==> src/rtl/ntp_cpu_pkg.sv <==
// Shared CPU constants and types, reused by fetch, jump control and decode.
package ntp_cpu_pkg;

    localparam int unsigned ADDR_W = 8;
    localparam int unsigned INS_W  = 24;

    localparam logic [ADDR_W-1:0] RESET_VECTOR = 8'h00;
    localparam logic [INS_W-1:0]  NOP_WORD     = 24'h000000;

    // FILL: no valid fetch in flight (after reset or redirect); RUN: streaming.
    typedef enum logic {
        FILL = 1'b0,
        RUN  = 1'b1
    } ifu_state_t;

endpackage : ntp_cpu_pkg

==> src/rtl/pc_reg.sv <==
// Program counter register: load has priority over hold; otherwise increments
// with silent wrap at the top of the address space.
module pc_reg #(
    parameter int unsigned       ADDR_W       = 8,
    parameter logic [ADDR_W-1:0] RESET_VECTOR = '0
) (
    input  logic              clk,
    input  logic              i_reset,
    input  logic              i_load,
    input  logic              i_hold,
    input  logic [ADDR_W-1:0] i_load_val,
    output logic [ADDR_W-1:0] o_pc
);

    logic [ADDR_W-1:0] r_pc;

    // PC update: reset, then redirect load, then hold, else next sequential address.
    always_ff @(posedge clk) begin
        if (i_reset) begin
            r_pc <= RESET_VECTOR;
        end else if (i_load) begin
            r_pc <= i_load_val;
        end else if (!i_hold) begin
            r_pc <= r_pc + 1'b1;
        end
    end

    assign o_pc = r_pc;

endmodule : pc_reg

==> src/rtl/instr_fetch_unit.sv <==
// Program-counter / instruction-fetch stage in front of a synchronous ROM.
// Redirects squash the in-flight fetch and insert two bubbles; stalls hold state.
// Optional macro IFU_REDIRECT_CNT_EN adds a saturating redirect counter output.
module instr_fetch_unit #(
    parameter int unsigned       ADDR_W       = ntp_cpu_pkg::ADDR_W,
    parameter int unsigned       INS_W        = ntp_cpu_pkg::INS_W,
    parameter logic [ADDR_W-1:0] RESET_VECTOR = ntp_cpu_pkg::RESET_VECTOR,
    parameter logic [INS_W-1:0]  NOP_WORD     = ntp_cpu_pkg::NOP_WORD
) (
    input  logic              clk,
    input  logic              reset,
    input  logic [ADDR_W-1:0] jmp_loc,
    input  logic              pc_mux_sel,
    input  logic              stall,
    output logic [ADDR_W-1:0] imem_addr,
    input  logic [INS_W-1:0]  imem_rdata,
    output logic [INS_W-1:0]  ins,
    output logic [ADDR_W-1:0] Current_Address,
    output logic              ins_valid
`ifdef IFU_REDIRECT_CNT_EN
    ,
    output logic [15:0]       redirect_cnt
`endif
);

    import ntp_cpu_pkg::ifu_state_t;
    import ntp_cpu_pkg::FILL;
    import ntp_cpu_pkg::RUN;

    ifu_state_t        r_state;
    logic [ADDR_W-1:0] r_f_addr;
    logic [INS_W-1:0]  r_ins;
    logic [ADDR_W-1:0] r_addr;
    logic              r_valid;

    logic [ADDR_W-1:0] w_pc;
    logic              w_f_valid;
    logic              w_hold;

    // The state register doubles as the in-flight fetch valid flag.
    assign w_f_valid = (r_state == RUN);
    assign w_hold    = stall && !pc_mux_sel;

    // Re-request the in-flight address while stalled so the ROM output stays
    // aligned with r_f_addr when the stall releases.
    assign imem_addr = w_hold ? r_f_addr : w_pc;

    pc_reg #(
        .ADDR_W       (ADDR_W),
        .RESET_VECTOR (RESET_VECTOR)
    ) u_pc_reg (
        .clk        (clk),
        .i_reset    (reset),
        .i_load     (pc_mux_sel),
        .i_hold     (stall),
        .i_load_val (jmp_loc),
        .o_pc       (w_pc)
    );

    // Fetch FSM and output registers: reset > redirect (squash) > stall (hold) > stream.
    always_ff @(posedge clk) begin
        if (reset) begin
            r_state  <= FILL;
            r_f_addr <= '0;
            r_ins    <= NOP_WORD;
            r_addr   <= '0;
            r_valid  <= 1'b0;
        end else if (pc_mux_sel) begin
            r_state <= FILL;
            r_ins   <= NOP_WORD;
            r_valid <= 1'b0;
        end else if (!stall) begin
            r_state  <= RUN;
            r_f_addr <= w_pc;
            r_ins    <= w_f_valid ? imem_rdata : NOP_WORD;
            r_addr   <= r_f_addr;
            r_valid  <= w_f_valid;
        end
    end

    assign ins             = r_ins;
    assign Current_Address = r_addr;
    assign ins_valid       = r_valid;

`ifdef IFU_REDIRECT_CNT_EN
    logic [15:0] r_redirect_cnt;

    // Saturating count of redirects accepted outside reset.
    always_ff @(posedge clk) begin
        if (reset) begin
            r_redirect_cnt <= '0;
        end else if (pc_mux_sel && (r_redirect_cnt != '1)) begin
            r_redirect_cnt <= r_redirect_cnt + 16'd1;
        end
    end

    assign redirect_cnt = r_redirect_cnt;
`endif

endmodule : instr_fetch_unit
==> config.mk <==
export PLATFORM = asap7
export DESIGN_NAME = instr_fetch_unit
export DESIGN_NICKNAME = d
export VERILOG_FILES = /design/src/rtl/ntp_cpu_pkg.sv /design/src/rtl/pc_reg.sv /design/src/rtl/instr_fetch_unit.sv
export SDC_FILE = /design/constraint.sdc
export NUM_CORES = 1
export LEC_CHECK = 0
export BUFFER_PORTS_ARGS = -buffer_cell BUFx2_ASAP7_75t_R
export CAP_MARGIN = 5
export CORE_AREA = 1 1 9 9.2
export CORNER = TC
export DETAILED_ROUTE_END_ITERATION = 10
export DIE_AREA = 0 0 10 10.2
export PLACE_DENSITY = 0.87
export SETUP_SLACK_MARGIN = 40.0
export SLEW_MARGIN = 30
export SYNTH_ARGS = -nofsm -noshare
export SYNTH_HDL_FRONTEND = slang
export SYNTH_HIERARCHICAL = 1
export SYNTH_MINIMUM_KEEP_SIZE = 0
export SYNTH_SLANG_ARGS = --single-unit
==> constraint.sdc <==
# times in ps, capacitances in fF
create_clock -name clk -period 580 [get_ports clk]
set_input_delay 116 -clock clk [delete_from_list [all_inputs] [get_ports clk]]
set_output_delay 116 -clock clk [all_outputs]
set_load 2 [all_outputs]
==> results.py, run 1 <==
metrics = {
    "sta": {
        "fmax_mhz": 2410,
        "rsz0062_at_grt": "false",
        "final_max_slew_viol_count": 0,
        "final_hold_viol_count": 0,
        "tightest_slew_ps": 176,
        "fin_crit_sh_pct": 71.6,
        "setup_viol": 0,
        "tns_ps": 0,
        "layout_min_cycle_time_ps": 416,
        "skew_ps": 5.16,
        "slew_headroom_pct": 45.1,
    },
    "hold_path": {
        "whs_path_depth": 1,
        "hp-start": "r_state$_SDFFE_PP0N_",
        "hold_end": "r_state$_SDFFE_PP0N_",
        "hold_class": "flop to flop",
    },
    "power": {
        "vdd_drop_max_uv": 1200,
        "p_leak_uw": 0.0352,
        "power.density_mw_per_mm2": 4510,
        "totalPowerFinal_uw": 180,
    },
    "floorplan": {
        "start_util_pct": 52.1,
        "num_rows": 30,
        "dieArea_um2": 102,
        "die_height_um": 10.2,
        "io_pins": 77,
        "die_w_um": 10,
        "core_area_um2": 64.3,
    },
    "clocking": {
        "clk_path_buf_depth": 2,
        "clkTransAtPathRegs_ps": 43,
        "post-cts-setup-buffers": 0,
        "h-tree-depth": 2,
        "cts_tree": "done",
        "cts_buffers": 5,
        "hold_buffers": 0,
        "insertion_delay_ps": 56,
        "clockRootBuffer": "BUFx2",
        "cts_resized": 0,
        "clock_sink_count": 50,
    },
    "synthesis": {
        "ys_seq_elements": 50,
        "syn_area_per_cell_um2": 0.127,
        "synth_fp_nets": 299,
        "synthCells": 263,
        "seq_area_frac_synth_pct": 43.5,
        "syn-cell-area_um2": 33.5,
        "synth.distinct_cells": 28,
        "ys_warn_count": 33,
    },
    "placed_design": {
        "dp_hpwl_um": 444,
        "place_congestion": 0.526,
        "portBuffers": 76,
    },
    "worst_setup_path": {
        "worstSetupStartpointType": "primary input",
        "crit_fanout": 51,
        "crit_type": "primary input to output port",
        "reg2reg_setup_slack_ps": 360,
        "timing.rr.start": "u_pc_reg/o_pc[0]$_SDFFE_PP0P_",
        "worst_setup_path_end_kind": "output port",
        "worst_r2r_endpoint": "u_pc_reg/o_pc[5]$_SDFFE_PP0P_",
        "required_ps": 464,
        "reg2reg_depth": 3,
        "arrival_ps": 300,
    },
    "global_routing": {
        "grt_max_degree": 52,
        "grt_overflow_total": 0,
        "grt_util_all_layers_pct": 7.25,
        "grt_pass1_vias": 2374,
        "grt_pass1_wl_um": 962,
    },
    "route": {
        "wirelength_um": 597,
        "drc_errors": 0,
        "ant_nets": 0,
        "drtIter0Drc": 50,
        "wl_m2_um": 221,
        "m4_length_um": 60,
        "num_vias": 2443,
        "wl_per_cell_um": 1.52,
        "dr_wl_m3_um": 276,
        "viasPerCell": 6.23,
        "dr.pass1.iters": 3,
    },
    "finish": {
        "drive_above_1_share_pct": 43.1,
        "antennaDiodeCount": 0,
        "syn2layout_area_growth_pct": 19.1,
        "nets": 367,
    },
    "status": {
        "status": "finished clean",
    },
    "job": {
        "timing.max_cap.violations": 0,
    },
}
## synthesized netlist by cell type
library cell / number / area, um^2
INVx1: 53 / 2.32
NAND2x1: 9 / 0.787
BUFx3: 4 / 0.350
XNOR2x2: 2 / 0.321
BUFx2: 8 / 0.583
OAI21x1: 3 / 0.350
INVx2: 1 / 0.0583
OR3x1: 12 / 1.05
DFFHQNx1: 50 / 14.6
NAND3x1: 1 / 0.160
OR2x2: 1 / 0.0875
OA21x2: 2 / 0.204
AND2x2: 29 / 2.54
AO21x1: 10 / 0.875
AO221x2: 1 / 0.160
OA211x2: 19 / 2.22
AO32x1: 2 / 0.233
AND3x1: 13 / 1.14
BUFx6f: 2 / 0.292
AO221x1: 1 / 0.146
AO22x1: 25 / 3.28
OR5x1: 1 / 0.117
OR4x1: 1 / 0.102
NOR2x1: 7 / 0.612
NOR2x2: 3 / 0.437
AOI21x1: 1 / 0.117
NAND2x2: 1 / 0.146
BUFx12f: 1 / 0.262
## through the flow
step / util (%) / hold slack [ps] / worst slack, ps / cells / instance area (um^2)
4_1_cts: 62.1 / 56.6 / 165 / 392 / 39.9
3_5_place_dp: 61.2 / 57.6 / 166 / 384 / 39.3
3_3_place_gp: 61.2 / 56.4 / 169 / 384 / 39.3
6_report: 62.1 / 56.0 / 164 / 392 / 39.9
5_1_grt: 62.1 / 59.5 / 157 / 392 / 39.9
2_1_floorplan: - / 55.0 / 254 / 263 / 33.5
## cell type report
type,count,area (um^2)
clock buffers,7,0.510
flip-flops and latches,50,14.6
well taps,60,1.75
clock inverters,1,0.0729
repair buffers,76,5.54
multi-input cells,144,15.1
inverters,54,2.38
fillers,343,24.4
## placed cells by master (no fill, tap or decap), types with 9 or more instances in the layout
master	n
OA211x2	19
INVx1	53
AO21x1	10
AND2x2	29
OR3x1	12
DFFHQNx1	50
AO22x1	25
BUFx2	83
NAND2x1	9
AND3x1	13
## worst max path at each step
stage	start	to	slack, ps	cells after the start
3_5_place_dp	stall	imem_addr[4]	166	4
3_3_place_gp	stall	imem_addr[6]	169	4
2_1_floorplan	pc_mux_sel	imem_addr[0]	254	4
5_1_grt	stall	imem_addr[4]	157	4
4_1_cts	stall	imem_addr[4]	165	4
6_report	stall	imem_addr[4]	164	4
## routing by layer
metal	vias up	global-route usage, %	part of all wire (%)
M1	1002	-	-
M2	1234	14.9	37
M3	155	14.2	46
M4	52	3.08	10
M5	0	3.30	6.7
M6	0	0	0
M7	-	0	0
## registers in the layout (all words and copies together), names as in the netlist
name             count
Current_Address      8
ins                 24
ins_valid            1
r_f_addr             8
r_state              1
u_pc_reg/o_pc        8
## cells by family after synthesis
group           Yosys count  share of synthesized area (%)
simple gates             78                           21.4
buf+inv                  69                           11.5
compound gates           64                           22.6
flops                    50                           43.5
xor+xnor                  2                          0.957
## report_power, final
part	switching, uW	total [uW]	internal [uW]	leakage (uW)
Sequential	2.98	108	105	0.0111
Combinational	14.0	27.9	13.9	0.0236
Clock	30.8	43.7	12.9	0.000554
Total	47.7	180	132	0.0352
## worst max-delay path, stage by stage
cell	delay [ps]
BUFx2	72
NAND2x2	55
AO21x1	29
BUFx2	22
No activity file was read; power rests on OpenSTA's default activity.
==> run 2, diff against run 1 <==
Settings changed: ABC_AREA set to 1, CORE_AREA 1 1 9 9.2 to 1 1 9.7 9.9, DIE_AREA 0 0 10 10.2 to 0 0 10.7 10.9, PLACE_DENSITY 0.87 to 0.84.
Clock period 580 ps to 425 ps, I/O delays scaled along.
==> run 2 against run 1 <==
  * Die area is 14% higher
  * Sequential power is 34% higher
  * Critical path depth is 1 higher
  * Count of clock-buffer cells in the layout is 1 higher
  * Non-clock buffer count is 2 higher
  * Global-route usage hardly changed
  * Clock skew is 0.072 ps higher
  * Synthesized cell count is 19% higher
  * Hold slack worse by 14 ps
  * Wire length is 12% higher
  * Largest cell class unchanged
==> results.py, run 2 <==
metrics = {
    "status": {
        "status": "finished clean",
    },
    "placed_design": {
        "place_congestion": 0.516,
        "place_inst": 437,
        "dp_hpwl_um": 507,
        "portBuffers": 76,
    },
    "hold_path": {
        "whs_path_depth": 3,
        "hold_end": "u_pc_reg/o_pc[4]$_SDFFE_PP0P_",
        "hold_class": "primary input to flop",
        "hp-start": "jmp_loc[4]",
    },
    "finish": {
        "syn2layout_area_growth_pct": 16.9,
        "drive_above_1_share_pct": 27.3,
        "fin_cells": 445,
        "n_fill_cell": 448,
        "final_common_cell": "BUFx2",
        "nets": 416,
        "layout_common_cells": "82 x BUFx2, 71 x NAND2x1, 53 x INVx1",
        "antennaDiodeCount": 0,
        "largest_register_ffs": 24,
        "multiInputGateArea_um2": 20.1,
        "regArea_um2": 14.6,
    },
    "route": {
        "num_vias": 2637,
        "wirelength_um": 668,
        "ant_nets": 0,
        "viasPerCell": 5.93,
        "drtIter0Drc": 68,
        "drc_errors": 0,
        "wl_per_cell_um": 1.50,
        "dr.pass1.iters": 3,
    },
    "clocking": {
        "hold_buffers": 0,
        "post-cts-setup-buffers": 0,
        "clk_path_buf_depth": 2,
        "clockRootBuffer": "BUFx2",
        "cts_tree": "done",
        "cts_resized": 0,
        "cts_buffers": 5,
        "h-tree-depth": 2,
        "clock_sink_count": 50,
        "clkTransAtPathRegs_ps": 44,
        "insertion_delay_ps": 57,
    },
    "floorplan": {
        "die_w_um": 10.7,
        "dieArea_um2": 117,
        "die_height_um": 10.9,
        "core_area_um2": 74.6,
        "start_util_pct": 52.3,
        "io_pins": 77,
        "num_rows": 32,
    },
    "worst_setup_path": {
        "crit_fanout": 29,
        "worstSetupStartpointType": "primary input",
        "timing.rr.start": "u_pc_reg/o_pc[0]$_SDFFE_PP0P_",
        "required_ps": 340,
        "arrival_ps": 230,
        "crit_type": "primary input to output port",
        "cp-startpoint": "pc_mux_sel",
        "worst_setup_path_end_kind": "output port",
        "reg2reg_setup_slack_ps": 223,
        "reg2reg_depth": 5,
        "worst_r2r_endpoint": "u_pc_reg/o_pc[4]$_SDFFE_PP0P_",
    },
    "job": {
        "timing.max_cap.violations": 0,
    },
    "synthesis": {
        "synth.top_cell.area_share_pct": 37.3,
        "ys_warn_count": 33,
        "syn-cell-area_um2": 39.1,
        "synth.distinct_cells": 27,
        "synth_ff_type": "DFFHQNx1",
        "synthArstFlopShare_pct": 0,
        "synth_top_cell_by_area": "DFFHQNx1",
        "synthTopCellsByCount": "71 x NAND2x1, 53 x INVx1, 50 x DFFHQNx1, 47 x AOI21x1, 36 x OAI21x1",
        "ys_seq_elements": 50,
        "synth.area.top_cells": "DFFHQNx1 37%, NAND2x1 16%, AOI21x1 14%",
        "synth.most_common_cell": "NAND2x1",
        "synth_fp_nets": 349,
        "seq_area_frac_synth_pct": 37.3,
        "synthCells": 313,
        "syn_area_per_cell_um2": 0.125,
    },
    "sta": {
        "fin_crit_sh_pct": 74.1,
        "final_max_slew_viol_count": 0,
        "layout_min_cycle_time_ps": 315,
        "fmax_mhz": 3180,
        "tightest_slew_ps": 157,
        "slew_headroom_pct": 51.1,
        "setup_viol": 0,
        "rsz0062_at_grt": "false",
        "final_hold_viol_count": 0,
        "skew_ps": 5.23,
        "tns_ps": 0,
    },
    "global_routing": {
        "grt_max_degree": 48,
        "top_usage_layer": "M2",
        "grt_overflow_total": 0,
        "grtUsagem2_pct": 15.4,
        "m4_usage_pct": 2.76,
        "grt_pass1_vias": 2572,
        "grt_pass1_wl_mm": 1.11,
        "grt_util_m3_pct": 14.3,
        "grt_util_all_layers_pct": 7.28,
    },
    "power": {
        "p_leak_uw": 0.0386,
        "power.density_mw_per_mm2": 5630,
        "vdd_drop_max_uv": 1700,
    },
}
==> run 2: cell count changes after synthesis, moves of 8 or more <==
cell | before | now
AO21x1 | 10 | 2
OR3x1 | 12 | 0
AO22x1 | 25 | 1
OAI21x1 | 3 | 36
AND3x1 | 13 | 2
AOI21x1 | 1 | 47
NAND2x1 | 9 | 71
AND2x2 | 29 | 2
OA211x2 | 19 | 1
==> run 2: kinds of logic after synthesis <==
family | count (synthesis) | share of synthesized area, %
simple gates | 92 | 22.2
compound gates | 96 | 28.8
flops | 50 | 37.3
xor+xnor | 1 | 0.410
buf+inv | 74 | 11.2
==> run 2: worst max path at each step <==
stage                   end  slack [ps]  cells past startpoint
2_1_floorplan  imem_addr[0]         151                      5
3_3_place_gp   imem_addr[2]         115                      5
3_5_place_dp   imem_addr[6]         113                      5
4_1_cts        imem_addr[0]         109                      4
5_1_grt        imem_addr[0]          99                      4
6_report       imem_addr[6]         110                      5
==> run 2: per-layer routing <==
layer / wire [um] / vias to the layer above
M1: - / 1107
M2: 255 / 1348
M3: 316 / 135
M4: 57 / 47
M5: 39 / 0
M6: 0 / 0
M7: 0 / -
==> run 2: cell type report <==
type | count | area share (%)
tap | 64 | 4.08
clock buffer | 8 | 1.66
timing repair buffer | 78 | 12.8
sequential | 50 | 31.9
multi-input combinational | 189 | 44.0
inverter | 56 | 5.55
==> run 2: per-stage QoR <==
| step | area [um^2] | hold slack [ps] | util (%) | setup slack (ps) | power (uW) |
|---|---|---|---|---|---|
| after floorplan | 39.1 | 55.4 | - | 151 | 183 |
| after global placement | 44.9 | 57.0 | 60.2 | 115 | 192 |
| after detailed placement | 44.9 | 57.8 | 60.2 | 113 | 192 |
| after CTS | 45.7 | 41.4 | 61.2 | 109 | 258 |
| after global routing | 45.7 | 38.9 | 61.2 | 99.1 | 263 |
| final | 45.7 | 42.2 | 61.2 | 110 | 257 |
==> run 2: power by group <==
| part | switching, uW | leakage (uW) | internal, uW |
|---|---|---|---|
| combinational | 26.8 | 0.0267 | 13.8 |
| clock | 43.5 | 0.000853 | 28.4 |
| sequential | 2.95 | 0.0110 | 142 |
| total | 73.2 | 0.0386 | 184 |
==> run 2: critical path: stages <==
cell	delay [ps]
BUFx2	31
BUFx6f	42
OAI21x1	26
OAI21x1	14
BUFx2	23
==> run 3, diff against run 2 <==
Clock period 425 ps to 300 ps, I/O delays scaled along.
==> run 3 against run 2 <==
  * Power grew 45%
  * Count of clock-buffer cells in the layout unchanged
  * Design area grew 4.3%
  * Via count increased by 3.5%
  * Wire length up 3.9%
  * Global-route usage is 0.26 points higher
  * Sequential power rose by 40%
  * Largest power group unchanged
  * Flip-flop and latch count unchanged
==> results.py, run 3 (synthesis gave the netlist of run 2 again) <==
metrics = {
    "finish": {
        "nets": 436,
        "antennaDiodeCount": 0,
        "final_common_cell": "BUFx2",
        "largest_register_ffs": 24,
        "fin_area_um2": 47.7,
        "layout_common_cells": "82 x BUFx2, 71 x NAND2x1, 50 x DFFHQNx1",
        "syn2layout_area_growth_pct": 22.0,
        "drive_above_1_share_pct": 32.7,
    },
    "worst_setup_path": {
        "timing.rr.start": "u_pc_reg/o_pc[4]$_SDFFE_PP0P_",
        "required_ps": 240,
        "worstSetupStartpointType": "flop",
        "crit_fanout": 4,
        "worst_r2r_endpoint": "u_pc_reg/o_pc[7]$_SDFFE_PP0P_",
        "crit_slowest_cell": "DFFHQNx1",
        "crit_end": "imem_addr[0]",
        "reg2reg_setup_slack_ps": 92,
        "cp-startpoint": "u_pc_reg/o_pc[0]$_SDFFE_PP0P_",
        "crit_type": "flop to output port",
        "crit_chain": "INVx2, OAI21x1, OAI21x1, BUFx2",
        "cpMostUsedCell": "OAI21x1",
        "worst_setup_path_end_kind": "output port",
        "reg2reg_depth": 7,
        "slowest_delay_ps": 66,
        "arrival_ps": 192,
    },
    "floorplan": {
        "core_area_um2": 74.6,
        "start_util_pct": 52.3,
        "dieArea_um2": 117,
        "num_rows": 32,
        "io_pins": 77,
        "die_height_um": 10.9,
        "die_w_um": 10.7,
    },
    "global_routing": {
        "grt_max_degree": 31,
        "grt_overflow_total": 0,
        "grt_pass1_vias": 2692,
        "grt_pass1_wl_mm": 1.16,
        "grt_util_all_layers_pct": 7.54,
    },
    "clocking": {
        "insertion_delay_ps": 57,
        "clockRootBuffer": "BUFx2",
        "clk_path_buf_depth": 2,
        "h-tree-depth": 2,
        "clkTransAtPathRegs_ps": 44,
        "cts_buffers": 5,
        "clock_sink_count": 50,
        "cts_tree": "done",
    },
    "power": {
        "netSwitchingFraction_pct": 28.5,
        "p_sw_uw": 106,
        "power_frac_clock_pct": 27.5,
        "seqPwrFrac_pct": 54.6,
        "p_leak_uw": 0.0419,
        "combPwrFrac_pct": 17.9,
        "internal-power_uw": 266,
        "vdd_drop_max_uv": 2350,
        "power.density_mw_per_mm2": 7810,
    },
    "sta": {
        "layout_min_cycle_time_ps": 252,
        "fin_crit_sh_pct": 84.1,
        "fmax_mhz": 3960,
        "setup_ws_ps": 47.8,
        "final_hold_viol_count": 0,
        "slew_headroom_pct": 66.5,
        "rsz0062_at_grt": "true",
        "tightest_slew_ps": 107,
        "setup_viol": 0,
        "tns_ps": 0,
        "skew_ps": 5.00,
        "final_max_slew_viol_count": 0,
    },
    "placed_design": {
        "place_area_um2": 45.5,
        "portBuffers": 76,
        "place_ws_ps": 51.0,
        "place_congestion": 0.514,
        "dp_hpwl_um": 531,
    },
    "route": {
        "dr.pass1.iters": 2,
        "drtIter0Drc": 37,
        "wl_per_cell_um": 1.49,
        "num_vias": 2730,
        "drc_errors": 0,
        "viasPerCell": 5.87,
        "ant_nets": 0,
        "wirelength_um": 694,
    },
    "status": {
        "status": "finished clean",
    },
    "hold_path": {
        "hold_class": "primary input to flop",
    },
    "job": {
        "timing.max_cap.violations": 0,
    },
}
run 3: cell count changes in the layout (fill, tap and decap cells not counted), sizes merged:
cell and delta:
BUF +20
run 3: timing repair:
action / CTS / global route
hold buffers: 0 / 0
endpoints found under the setup margin: 8 / 8
setup buffers: 8 / 7
gates resized for setup: 2 / 5
run 3: routing by layer:
layer  track usage [%]  routed length (um)  vias to the layer above
M7                   0                   0                        -
M6                   0                   0                        0
M5                2.90                  38                        0
M4                3.05                  68                       47
M3                14.6                 321                      137
M2                16.3                 265                     1399
M1                   -                   -                     1147
run 3: how the worst min path moves through the flow:
stage	to	cells past startpoint	slack (ps)	start
2_1_floorplan	r_state$_SDFFE_PP0N_	1	55	r_state$_SDFFE_PP0N_
3_3_place_gp	r_state$_SDFFE_PP0N_	1	57	r_state$_SDFFE_PP0N_
3_5_place_dp	r_state$_SDFFE_PP0N_	1	58	r_state$_SDFFE_PP0N_
4_1_cts	u_pc_reg/o_pc[4]$_SDFFE_PP0P_	3	15	jmp_loc[4]
5_1_grt	u_pc_reg/o_pc[4]$_SDFFE_PP0P_	3	14	jmp_loc[4]
6_report	u_pc_reg/o_pc[4]$_SDFFE_PP0P_	3	16	jmp_loc[4]
run 3: critical path, delay by kind of cell, from the launching register on:
family | cells | cell delay [ps]
DFF | 1 | 66
buffers and inverters | 2 | 44
AOI/OAI and AO/OA | 2 | 25
run 3: cell type report:
cell class              instances  area [um^2]
fillers                       427         27.0
multi-input cells             189         20.1
flip-flops and latches         50         14.6
inverters                      56         2.64
clock buffers                   8        0.758
well taps                      64         1.87
repair buffers                 98         7.70
run 3: power by group through the flow:
stage	registers, uW	logic [uW]	clock network, uW
floorplan	214	45.3	0
global placement	214	59.2	0
detailed placement	214	59.4	0
CTS	203	64.3	103
global route	204	69.8	109
finish	203	66.5	102
run 3: metrics by stage:
stage	utilization (%)	hold slack (ps)	std cells	total power, uW
2_1_floorplan	-	55.4	313	259
3_3_place_gp	60.9	57.2	442	273
3_5_place_dp	60.9	57.9	442	273
4_1_cts	62.9	15.0	458	371
5_1_grt	63.8	13.8	465	382
6_report	63.8	15.7	465	372
